<file path="src/rtl/core_seq.sv">
// Multi-cycle FETCH/DECODE/EXEC/WB sequencer: owns pc, the fetch handshake, write-back gating and redirects.
// Latency: (1 + memory wait) FETCH cycles + 3 cycles per instruction; 4 cycles with a zero-wait memory.
// Backpressure: stalls in FETCH until imem_rvalid, and traps to ERR after FETCH_TIMEOUT cycles without data.
module core_seq #(
    parameter logic [31:0] RESET_PC      = 32'h0000_0000,
    parameter int          FETCH_TIMEOUT = 16
) (
    input  logic        clk,
    input  logic        rst,
    input  logic        run,
    input  logic        halt,
    output logic        imem_req,
    output logic [31:0] imem_addr,
    input  logic        imem_rvalid,
    input  logic [31:0] imem_rdata,
    output logic [31:0] inst,
    output logic [31:0] pc,
    input  logic        branch,
    input  logic        jump,
    input  logic        reg_wen_dec,
    input  logic        alu_zero,
    input  logic [31:0] target,
    output logic        reg_wen,
    output logic        retire,
    output logic [31:0] instret,
    output logic        busy,
    output logic        err,
    output logic [1:0]  err_code
);

    typedef enum logic [2:0] {
        S_IDLE,
        S_FETCH,
        S_DECODE,
        S_EXEC,
        S_WB,
        S_ERR
    } state_t;

    state_t      state;
    state_t      state_nxt;
    logic [7:0]  tcnt;
    logic        taken;
    logic [31:0] target_q;
    logic        halt_req;

    // Redirect decision made while the decoder/ALU outputs are settled in EXEC.
    logic exec_taken;
    logic exec_misalign;
    logic tcnt_last;

    assign exec_taken    = jump | (branch & ~alu_zero);
    assign exec_misalign = exec_taken & (target[1:0] != 2'b00);
    assign tcnt_last     = (tcnt == 8'(FETCH_TIMEOUT - 1));

    // Moore outputs decoded from the state register only; write strobe gated to WB.
    assign imem_req  = (state == S_FETCH);
    assign imem_addr = pc;
    assign busy      = (state != S_IDLE);
    assign err       = (state == S_ERR);
    assign retire    = (state == S_WB);
    assign reg_wen   = (state == S_WB) & reg_wen_dec;

    // State register.
    always_ff @(posedge clk) begin
        if (rst) state <= S_IDLE;
        else     state <= state_nxt;
    end

    // Next-state logic; rvalid in the last allowed FETCH cycle beats the timeout.
    always_comb begin
        state_nxt = state;
        case (state)
            S_IDLE:   if (run) state_nxt = S_FETCH;
            S_FETCH: begin
                if (imem_rvalid)    state_nxt = S_DECODE;
                else if (tcnt_last) state_nxt = S_ERR;
            end
            S_DECODE: state_nxt = S_EXEC;
            S_EXEC:   state_nxt = exec_misalign ? S_ERR : S_WB;
            S_WB:     state_nxt = (run & ~halt_req & ~halt) ? S_FETCH : S_IDLE;
            S_ERR:    state_nxt = S_ERR;
            default:  state_nxt = S_IDLE;
        endcase
    end

    // Instruction latch, fetch timer, redirect capture, pc/instret update and error code.
    always_ff @(posedge clk) begin
        if (rst) begin
            pc       <= RESET_PC;
            inst     <= 32'h0;
            instret  <= 32'h0;
            tcnt     <= 8'h0;
            taken    <= 1'b0;
            target_q <= 32'h0;
            err_code <= 2'b00;
        end else begin
            case (state)
                S_FETCH: begin
                    if (imem_rvalid) begin
                        inst <= imem_rdata;
                        tcnt <= 8'h0;
                    end else if (tcnt_last) begin
                        err_code <= 2'b01;
                    end else begin
                        tcnt <= tcnt + 8'd1;
                    end
                end
                S_EXEC: begin
                    taken    <= exec_taken;
                    target_q <= target;
                    if (exec_misalign) err_code <= 2'b10;
                end
                S_WB: begin
                    pc      <= taken ? target_q : pc + 32'd4;
                    instret <= instret + 32'd1;
                end
                default: ;
            endcase
        end
    end

    // Stop request: latched outside IDLE, consumed at WB, dropped once idle.
    always_ff @(posedge clk) begin
        if (rst)                  halt_req <= 1'b0;
        else if (state == S_IDLE) halt_req <= 1'b0;
        else if (halt)            halt_req <= 1'b1;
    end

endmodule

</file>
<file path="config.mk">
export PLATFORM = asap7
export DESIGN_NAME = core_seq
export DESIGN_NICKNAME = d
export VERILOG_FILES = /design/src/rtl/core_seq.sv
export SDC_FILE = /design/constraint.sdc
export NUM_CORES = 1
export LEC_CHECK = 0
export ABC_AREA = 1
export BUFFER_PORTS_ARGS = -buffer_cell BUFx2_ASAP7_75t_R
export CORE_MARGIN = 1
export CORE_UTILIZATION = 50
export CORNER = TC
export DETAILED_ROUTE_END_ITERATION = 6
export PLACE_DENSITY = 0.85
export SLEW_MARGIN = 20
export SYNTH_ARGS = -nofsm -noshare
export SYNTH_HDL_FRONTEND = slang
export SYNTH_SLANG_ARGS = --single-unit
</file>
<file path="constraint.sdc">
# times in ps, capacitances in fF
create_clock -name clk -period 260 [get_ports clk]
set_input_delay 52 -clock clk [delete_from_list [all_inputs] [get_ports clk]]
set_output_delay 52 -clock clk [all_outputs]
set_load 5 [all_outputs]
</file>
==> run summary, run 1 <==
clk slew on worst S/H paths -> 19 ps
LEAKAGE -> 191 nW
core area -> 238 sq um
Power per Cell Area -> 9830 nW/um^2
routed len/inst -> 1.99 microns
Syn Area/Cell -> 0.117 sq um
fmax -> 3320 MHz
R2R cell count -> 9
critical path's top delay family -> flip-flops
Final Hold Vio Count -> 0
detailed-route via count -> 10200
DRC -> 0
Final setup viols -> 60
CP required -> 208 ps
Slowest cell on crit path -> DFFHQNx1
Area contributors post-synth -> DFFHQNx1 (35%), OA21x2 (12%), NAND2x1 (7.3%), NOR2x1 (6.2%), INVx1 (5.9%)
Clock Skews -> 6.14 ps
Max clock buf depth -> 2
commonest non-fill, non-tap cell in the layout -> BUFx2
Crit Path Category -> reg2out
sequential area share after synthesis -> 34.6%
worst skew pair latency -> 86 ps
crit end category -> output pin
Cell Area, Synth -> 120 sq um
M2 capacity usage during global routing -> 24.3%
Cells after Synth -> 1027
fin crit period -> 302 ps
Layout Nets -> 1490
Slew headroom -> 52.7%
Yosys cell types -> 32
VDD IR max -> 0.00486 V
dominant cell type by area after synthesis -> DFFHQNx1
most frequent cells in the layout -> BUFx2 (220), BUFx3 (169), OA21x2 (144)
dpl ws -> -8.52 ps
crit share post-route -> 116%
RSZ-0062 raised after global routing -> true
final WL -> 3070 microns
total CTS buffers -> 17
Slew Limit Fails -> 0
H-tree levels -> 4
Root Buffer -> BUFx4
DIE WIDTH -> 17.5 microns
placed cell count -> 1335
vias per cell -> 6.62
Setup crit end -> reg_wen
CP Max Fanout -> 3
CP arrival -> 250 ps
initial core utilization -> 50.7%
asr flop ratio synth -> 0%
critical path cell sequence -> NAND2x2, NOR2x2, BUFx6f, AND2x4, BUFx6f
full die area -> 307 sq um
Worst Hold Class -> in2reg
WP depth -> 5
DP HPWL -> 2090 microns
Die Y -> 17.5 microns
synthesized flop and latch total -> 143
outcome -> finished, violations left
yosys warns -> 1
routability-driven placement congestion ratio -> 0.577
number of global-route vias before repair -> 9527
post-route ant nets -> 0
startpoint types -> register
share of cells above drive strength 1 -> 53.2%
gr usage total -> 11.3%
Critical Path Most Common Cell -> BUFx6f
worst reg2reg startpoint -> state[0]$_SDFFE_PP0P_
largest net degree at the start of global routing -> 51
IO buf count -> 207
num ports -> 208
M4 usage -> 4.22%
row count -> 57
Syn-to-layout area delta -> 39.0%
gr ovfl total -> 0
syn nets -> 1100
Crit Reg-Reg Endpoint -> instret[31]$_SDFFE_PP0P_
Final WS setup -> -41.5 ps
number of diodes -> 0
Initial DRC Count -> 112
Crit path largest cell delay -> 66 ps
worst-margin pin slew -> 151 ps
TritonCTS clock tree -> built
CP Launch Point -> state[0]$_SDFFE_PP0P_
global-route wire length before repair -> 4520 microns
share of the synthesized area in the top cell type -> 34.6%
failing checks -> negative setup slack
# clock sinks -> 143
R2R Setup Slk -> -22 ps
GR M3 Demand/Resource -> 23.5%
GRT busiest layer -> M2
Post-Layout Cell Count -> 1544
Max Cap Viol -> 0
CP bufs+invs -> 2
Main synth FF type -> DFFHQNx1
First-pass DRT Iterations -> 4
## Yosys cell counts (5+ instances only)
master	number
OA21x2	144
NAND2x2	6
AOI21x1	60
AND2x2	43
BUFx2	73
NOR2x2	9
INVx2	5
AND4x1	7
NAND3x1	12
INVx1	162
DFFHQNx1	143
NOR2x1	86
AOI22x1	12
AND3x1	35
OAI21x1	38
OR3x1	13
NAND2x1	101
NOR3x1	13
AO21x1	36
## routing by layer
layer  share of wire [%]  wire (microns)
M6                     0               0
M7                     0               0
M2                    34            1030
M4                    12             366
M3                    51            1560
M5                   3.7             114
## logic make-up (layout without fill, tap and decap cells)
group / after synthesis / count (layout) / synth area share (%)
simple gates: 333 / 333 / 26.7
compound gates: 299 / 299 / 27.0
buf+inv: 248 / 651 / 11.2
flops: 143 / 143 / 34.6
xor+xnor: 4 / 4 / 0.533
## state kept, by name, indices dropped and copies added, names as in the netlist
register	flops
taken	1
target_q	32
halt_req	1
imem_addr	32
tcnt	8
instret	32
err_code	2
state	3
inst	32
## per-stage QoR
step / hold WS [ps] / total power, mW / util [%] / TNS (ps) / area (sq um)
finish: 5.40 / 1.65 / 70.5 / -446 / 167
global route: 0.0111 / 1.68 / 70.5 / -910 / 167
CTS: 0.135 / 1.63 / 66.1 / -260 / 157
detailed placement: 53.6 / 0.945 / 58.7 / -179 / 140
global placement: 52.7 / 0.944 / 58.7 / -8.66 / 140
floorplan: 51.5 / 0.884 / - / 0 / 121
## worst min-delay path, delay by kind of cell
family | cells | cell delay (ps)
buffers and inverters | 2 | 32
AO/OA/AOI/OAI | 1 | 22
## how the worst min path moves through the flow
| stage | endpoint | cells after the start | slack, ps | startpoint |
|---|---|---|---|---|
| global placement | err_code[1]$_SDFFE_PP0P_ | 1 | 53 | err_code[1]$_SDFFE_PP0P_ |
| global route | target_q[13]$_SDFFE_PP0P_ | 3 | 0.01 | target[13] |
| CTS | inst[3]$_SDFFE_PP0P_ | 3 | 0.1 | imem_rdata[3] |
| finish | target_q[13]$_SDFFE_PP0P_ | 3 | 5 | target[13] |
| detailed placement | err_code[1]$_SDFFE_PP0P_ | 1 | 54 | err_code[1]$_SDFFE_PP0P_ |
| floorplan | err_code[1]$_SDFFE_PP0P_ | 1 | 51 | err_code[1]$_SDFFE_PP0P_ |
## where the power goes
part | internal, mW | switching (mW) | leakage (nW) | total, mW
Clock | 0.322 | 0.354 | 7.92 | 0.676
Sequential | 0.689 | 0.00947 | 31.5 | 0.699
Combinational | 0.130 | 0.142 | 151 | 0.272
Total | 1.14 | 0.505 | 191 | 1.65
## final cells by class
| type | instances | area [sq um] |
|---|---|---|
| clock inverter | 15 | 3.75 |
| tap | 114 | 3.32 |
| fill | 1065 | 70.2 |
| inverter | 169 | 8.47 |
| sequential | 143 | 41.7 |
| clock buffer | 17 | 3.37 |
| multi-input combinational | 636 | 67.0 |
| timing repair buffer | 450 | 39.8 |
## what timing repair did
action,CTS,global route
cloned,0,3
gates resized for setup,95,137
endpoints found under the setup margin,134,157
endpoints found under the hold margin,48,21
hold buffers,48,21
setup buffers,55,52
pin swaps,6,59
Power figures use the tool's default switching activity.
==> run 2, diff against run 1 <==
--- a/config.mk
+++ b/config.mk
@@ -7,11 +7,12 @@
 export LEC_CHECK = 0
 export ABC_AREA = 1
 export BUFFER_PORTS_ARGS = -buffer_cell BUFx2_ASAP7_75t_R
+export CAP_MARGIN = 10
 export CORE_MARGIN = 1
 export CORE_UTILIZATION = 50
 export CORNER = TC
 export DETAILED_ROUTE_END_ITERATION = 6
-export PLACE_DENSITY = 0.85
+export PLACE_DENSITY = 0.9
 export SLEW_MARGIN = 20
 export SYNTH_ARGS = -nofsm -noshare
 export SYNTH_HDL_FRONTEND = slang
==> run 2 against run 1 <==
Effect of this change:
- fmax is 1.5% lower
- via count is 1.9% higher
- the run still ends with negative setup slack unresolved
- utilization hardly changed
- register-to-register slack worse by 2 ps
- sequential share of layout area hardly changed
- largest power group unchanged
- final area hardly changed
==> run summary, run 2 (synthesis results as in run 1) <==
critical path cell sequence -> BUFx3, NAND2x2, NOR2x2, BUFx6f, AND2x4, BUFx6f
# clock sinks -> 143 (unchanged)
depth of the worst hold-timing path -> 3 (unchanged)
startpoint types -> register
Final WS setup -> -46.1 ps (-4.63 ps)
R2R cell count -> 11 (+2)
Post-Layout Cell Count -> 1532 (-0.78%)
routability-driven placement congestion ratio -> 0.607 (+5.2%)
Worst Hold Class -> in2reg
VDD IR max -> 0.00633 V (+30%)
FILL cells -> 972 (-8.7%)
DIE WIDTH -> 17.5 microns (unchanged)
dpl ws -> -2.98 ps (+5.54 ps)
gr usage total -> 11.4% (+0.069 points)
CP Max Fanout -> 3 (unchanged)
vias per cell -> 6.80 (+2.7%)
outcome -> finished, violations left
DP HPWL -> 2080 microns (about the same)
routed len/inst -> 2.09 microns (+5.2%)
Crit path largest cell delay -> 55 ps (-11 ps)
Net Sw Frac -> 29.8% (-0.86 points)
initial core utilization -> 50.7% (unchanged)
Final Hold Vio Count -> 0 (unchanged)
H-tree levels -> 4 (unchanged)
Slowest cell on crit path -> DFFHQNx1
worst skew pair latency -> 85 ps (about the same)
critical path's top delay family -> buffers and inverters
number of diodes -> 0 (unchanged)
total CTS buffers -> 17 (unchanged)
Slew headroom -> 63.1% (+10 points)
RSZ-0062 raised after global routing -> true
failing checks -> negative setup slack
Core Util, Final -> 70.5% (about the same)
First-pass DRT Iterations -> 4 (unchanged)
core area -> 238 sq um (unchanged)
WP depth -> 6 (+1)
worst reg2reg startpoint -> state[0]$_SDFFE_PP0P_
post-route ant nets -> 0 (unchanged)
Clock power frac -> 40.7% (-0.3 points)
sequential power share -> 42.5% (about the same)
Critical Path Most Common Cell -> BUFx6f
crit share post-route -> 118% (+1.8 points)
Syn-to-layout area delta -> 39.1% (about the same)
CP required -> 208 ps (about the same)
IO buf count -> 207 (unchanged)
number of global-route vias before repair -> 9647 (+1.3%)
worst-margin pin slew -> 118 ps (-33.3 ps)
largest net degree at the start of global routing -> 51 (unchanged)
Crit Reg-Reg Endpoint -> instret[31]$_SDFFE_PP0P_
Initial DRC Count -> 155 (+38%)
most frequent cells in the layout -> BUFx2 (211), BUFx3 (166), OA21x2 (144)
Logic pwr share -> 16.8% (+0.3 points)
Root Buffer -> BUFx4
Crit Path Category -> reg2out
Die Y -> 17.5 microns (unchanged)
fin crit period -> 306 ps (+4.63 ps)
gr ovfl total -> 0 (unchanged)
Worst Hold End -> inst[2]$_SDFFE_PP0P_
DRC -> 0 (unchanged)
fmax -> 3270 MHz (-1.5%)
R2R Setup Slk -> -25 ps (-2 ps)
Layout Nets -> 1478 (-0.81%)
clk slew on worst S/H paths -> 19 ps (about the same)
row count -> 57 (unchanged)
Clock Skews -> 6.15 ps (+0.00769 ps)
commonest non-fill, non-tap cell in the layout -> BUFx2
share of cells above drive strength 1 -> 53.8% (+0.59 points)
full die area -> 307 sq um (unchanged)
P_int -> 1.15 mW (+1.0%)
Slew Limit Fails -> 0 (unchanged)
final WL -> 3210 microns (+4.4%)
switching power -> 490 uW (-3.0%)
Worst Hold Launch -> imem_rdata[2]
placed cell count -> 1334 (-0.075%)
LEAKAGE -> 192 nW (+0.88%)
CP arrival -> 254 ps (+5 ps)
crit end category -> output pin
num ports -> 208 (unchanged)
Max Cap Viol -> 0 (unchanged)
detailed-route via count -> 10400 (+1.9%)
TritonCTS clock tree -> built
global-route wire length before repair -> 4540 microns (+0.58%)
Final setup viols -> 60 (unchanged)
Max clock buf depth -> 2 (unchanged)
Power per Cell Area -> 9810 nW/um^2 (-0.25%)
CP bufs+invs -> 3 (+1)
[run 2: cell count changes in the layout (fill, tap and decap cells not counted), sizes merged]
| cell | before | now |
|---|---|---|
| BUF | 467 | 456 |
| INV | 176 | 175 |
[run 2: worst max-delay path by stage]
stage	slack [ps]	endpoint	from
final	-46	reg_wen	state[0]$_SDFFE_PP0P_
after global routing	-56	reg_wen	state[0]$_SDFFE_PP0P_
after CTS	-47	reg_wen	state[0]$_SDFFE_PP0P_
after detailed placement	-3	inst[9]$_SDFFE_PP0P_	state[0]$_SDFFE_PP0P_
after global placement	1	imem_addr[5]$_SDFFE_PP0P_	state[1]$_SDFFE_PP0P_
after floorplan	0.2	imem_addr[19]$_SDFFE_PP0P_	imem_addr[2]$_SDFFE_PP0P_
[run 2: power groups by stage]
stage / Clock, mW / Combinational (mW) / Sequential [mW]
after floorplan: 0 / 0.160 / 0.724
after global placement: 0 / 0.219 / 0.723
after detailed placement: 0 / 0.221 / 0.724
after CTS: 0.669 / 0.252 / 0.699
after global routing: 0.690 / 0.284 / 0.698
final: 0.668 / 0.276 / 0.699
[run 2: layout make-up]
class / instances / area [sq um] / area share [%]
Tap cell: 114 / 3.32 / 1.98
Timing Repair Buffer: 438 / 39.4 / 23.5
Sequential cell: 143 / 41.7 / 24.9
Multi-Input combinational cell: 636 / 67.6 / 40.3
Inverter: 169 / 8.50 / 5.07
Clock buffer: 18 / 3.57 / 2.13
Clock inverter: 14 / 3.44 / 2.05
[run 2: tightest hold or removal path: stages]
cell and delay (ps):
BUFx2 15, OA21x2 22, OA21x2 15
[run 2: routing by layer]
layer,routed length [microns],global-route usage [%],up-vias,share of wire (%)
M3,1660,24.6,767,52
M4,368,3.05,146,11
M7,0,0,-,0
M2,1040,23.9,5495,32
M1,-,-,4015,-
M6,0,0,0,0
M5,143,3.49,0,4.5
[run 2: timing repair]
action,4_1_cts,5_1_grt
setup buffers,62,50
pin swaps,8,42
setup endpoints to repair,126,186
gates cloned,2,5
resized for setup,98,148
hold buffers,34,16
hold endpoints to repair,34,16
[run 2: stage by stage]
step	hold slack [ps]	setup TNS [ps]	total power [mW]	cell area, sq um
after floorplan	51.5	0	0.884	121
after global placement	52.9	0	0.943	139
after detailed placement	53.6	-27.4	0.945	139
after CTS	0.00209	-335	1.62	157
after global routing	-1.51	-1207	1.67	168
final	4.16	-640	1.64	168
==> run 3, diff against run 2 <==
==> constraint.sdc (replaced) <==
# times in ps, capacitances in fF
create_clock -name clk -period 260 [get_ports clk]
set_input_delay 13 -clock clk [delete_from_list [all_inputs] [get_ports clk]]
set_output_delay 13 -clock clk [all_outputs]
set_load 5 [all_outputs]
==> run 3 against run 2 <==
Effect of this change:
- the run still ends with negative setup slack unresolved
- global-route usage is 2.2 points higher
- routed wire length is 17% higher
- total power is 6.9% higher
- critical path depth is 2 higher
- clock skew is 5.1 ps higher
- cell count is 7.1% higher
- register-to-register slack better by 6 ps
- utilization is 1.3 points higher
- critical endpoint is now inst[29]$_SDFFE_PP0P_
==> run summary, run 3 (synthesis results as in run 1) <==
outcome -> finished, violations left
failing checks -> negative setup slack
Crit Path Category -> reg2reg
Final Hold Vio Count -> 0 (unchanged)
Logic pwr share -> 19.3% (+2.5 points)
worst-margin pin slew -> 133 ps (+15.0 ps)
CP arrival -> 351 ps (+96 ps)
Crit Reg-Reg Endpoint -> inst[29]$_SDFFE_PP0P_
global-route wire length before repair -> 5320 microns (+17%)
sequential cell area -> 41.7 sq um (unchanged)
number of diodes -> 0 (unchanged)
final WL -> 3770 microns (+17%)
depth of the worst hold-timing path -> 5 (+2)
number of global-route vias before repair -> 10600 (+10%)
Clock power frac -> 40.8% (about the same)
Layout Nets -> 1587 (+7.4%)
Initial DRC Count -> 227 (+46%)
initial core utilization -> 50.7% (unchanged)
Die Y -> 17.5 microns (unchanged)
Final setup viols -> 89 (+48%)
Power per Cell Area -> 10300 nW/um^2 (+5.0%)
DP HPWL -> 2100 microns (+0.67%)
dpl ws -> -7.83 ps (-4.86 ps)
R2R Setup Slk -> -18 ps (+6 ps)
Worst Hold Class -> in2reg
Worst Hold Launch -> target[21]
core area -> 238 sq um (unchanged)
detailed-route via count -> 11500 (+9.9%)
vias per cell -> 6.98 (+2.6%)
Net Sw Frac -> 30.7% (+0.88 points)
CP required -> 332 ps (+124 ps)
Max Cap Viol -> 0 (unchanged)
clk slew on worst S/H paths -> 20 ps (about the same)
most frequent cells in the layout -> BUFx2 (425), INVx1 (157), OA21x2 (144)
switching power -> 539 uW (+10%)
Core Util, Final -> 71.8% (+1.3 points)
critical path's top delay family -> buffers and inverters
row count -> 57 (unchanged)
RSZ-0062 raised after global routing -> true
num ports -> 208 (unchanged)
Multi-input gate area -> 66.4 sq um (-1.7%)
largest net degree at the start of global routing -> 51 (unchanged)
full die area -> 307 sq um (unchanged)
hold_ws -> 4.81 ps (+0.649 ps)
critical path cell sequence -> BUFx3, INVx4, AND3x4, NAND2x2, BUFx6f, OA21x2, BUFx3, OA21x2
crit share post-route -> 107% (-11 points)
gr ovfl total -> 0 (unchanged)
worst reg2reg startpoint -> state[0]$_SDFFE_PP0P_
R2R cell count -> 8 (-3)
H-tree levels -> 4 (unchanged)
Slowest cell on crit path -> DFFHQNx1
startpoint types -> register
IO buf count -> 207 (unchanged)
post-route ant nets -> 0 (unchanged)
Crit path largest cell delay -> 66 ps (+11 ps)
# clock sinks -> 143 (unchanged)
routed len/inst -> 2.29 microns (+9.7%)
Slew Limit Fails -> 0 (unchanged)
FILL cells -> 899 (-7.5%)
placed inst area -> 140 sq um (+0.50%)
post-route cell area -> 171 sq um (+1.8%)
Slew headroom -> 58.4% (-4.7 points)
Max clock buf depth -> 2 (unchanged)
commonest non-fill, non-tap cell in the layout -> BUFx2
TritonCTS clock tree -> built
Root Buffer -> BUFx4
Clock Skews -> 11.2 ps (+5.08 ps)
CP bufs+invs -> 4 (+1)
Worst Hold End -> target_q[21]$_SDFFE_PP0P_
Final WS setup -> -18.4 ps (+27.8 ps)
DIE WIDTH -> 17.5 microns (unchanged)
LEAKAGE -> 178 nW (-7.3%)
P_int -> 1.22 mW (+5.6%)
routability-driven placement congestion ratio -> 0.583 (-3.9%)
fmax -> 3590 MHz (+10%)
First-pass DRT Iterations -> 6 (+2)
sequential power share -> 39.9% (-2.6 points)
fin crit period -> 278 ps (-27.8 ps)
Syn-to-layout area delta -> 41.6%
gr usage total -> 13.6% (+2.2 points)
Final Power -> 1.76 mW (+6.9%)
VDD IR max -> 0.00615 V (-2.9%)
worst skew pair latency -> 90 ps (+5 ps)
total CTS buffers -> 17 (unchanged)
crit end category -> register
share of cells above drive strength 1 -> 53.6% (-0.24 points)
DRC -> 0 (unchanged)
CP Max Fanout -> 9 (+6)
-- run 3: cell count changes in the layout (fill, tap and decap cells not counted), sizes merged --
cell	change
BUF	+109
CKINVDC	+1
INV	-1
-- run 3: timing repair --
item                       4_1_cts  5_1_grt
setup endpoints to repair       61      109
pin swaps                        6       21
hold buffers                   222       19
setup buffers                   12       18
gates resized for setup         28       63
cloned                           0        6
hold endpoints to repair       101       19
-- run 3: how the worst max path moves through the flow --
stage,from,end,slack [ps],cells past startpoint
after floorplan,imem_addr[2]$_SDFFE_PP0P_,imem_addr[19]$_SDFFE_PP0P_,0.2,8
after global placement,state[0]$_SDFFE_PP0P_,err_code[0]$_SDFFE_PP0P_,-1,8
after detailed placement,state[0]$_SDFFE_PP0P_,err_code[0]$_SDFFE_PP0P_,-8,8
after CTS,state[1]$_SDFFE_PP0P_,imem_addr[21]$_SDFFE_PP0P_,-8,9
after global routing,state[1]$_SDFFE_PP0P_,imem_addr[18]$_SDFFE_PP0P_,-21,9
final,state[0]$_SDFFE_PP0P_,inst[29]$_SDFFE_PP0P_,-18,8
-- run 3: power by group through the flow --
stage	Combinational, mW	Clock (mW)	Sequential, mW
3_5_place_dp	0.223	0	0.724
4_1_cts	0.292	0.707	0.700
6_report	0.339	0.717	0.701
3_3_place_gp	0.221	0	0.723
2_1_floorplan	0.160	0	0.724
5_1_grt	0.345	0.735	0.701
-- run 3: metrics by stage --
stage	std cells	TNS, ps
2_1_floorplan	1027	0
3_3_place_gp	1340	-8.03
3_5_place_dp	1340	-118
4_1_cts	1606	-80.3
5_1_grt	1641	-890
6_report	1641	-624
-- run 3: worst min-delay path, stage by stage --
cell and delay [ps]:
BUFx2 15, BUFx2 17, BUFx2 18, BUFx2 18
OA21x2 23
-- run 3: layout make-up --
type                    instances  area share [%]
multi-input cells             636            38.9
clock inverters                14            2.14
flip-flops and latches        143            24.5
well taps                     114            1.95
clock buffers                  18            2.23
inverters                     169            4.56
repair buffers                547            25.7
-- run 3: metal layers --
| layer | vias up | share of wire, % | wire, microns | global-route usage [%] |
|---|---|---|---|---|
| M4 | 204 | 12 | 461 | 3.53 |
| M5 | 0 | 5.8 | 218 | 4.75 |
| M2 | 5999 | 29 | 1100 | 26.5 |
| M7 | - | 0 | 0 | 0 |
| M1 | 4235 | - | - | - |
| M3 | 1013 | 53 | 1990 | 30.9 |
| M6 | 0 | 0 | 0 | 0 |
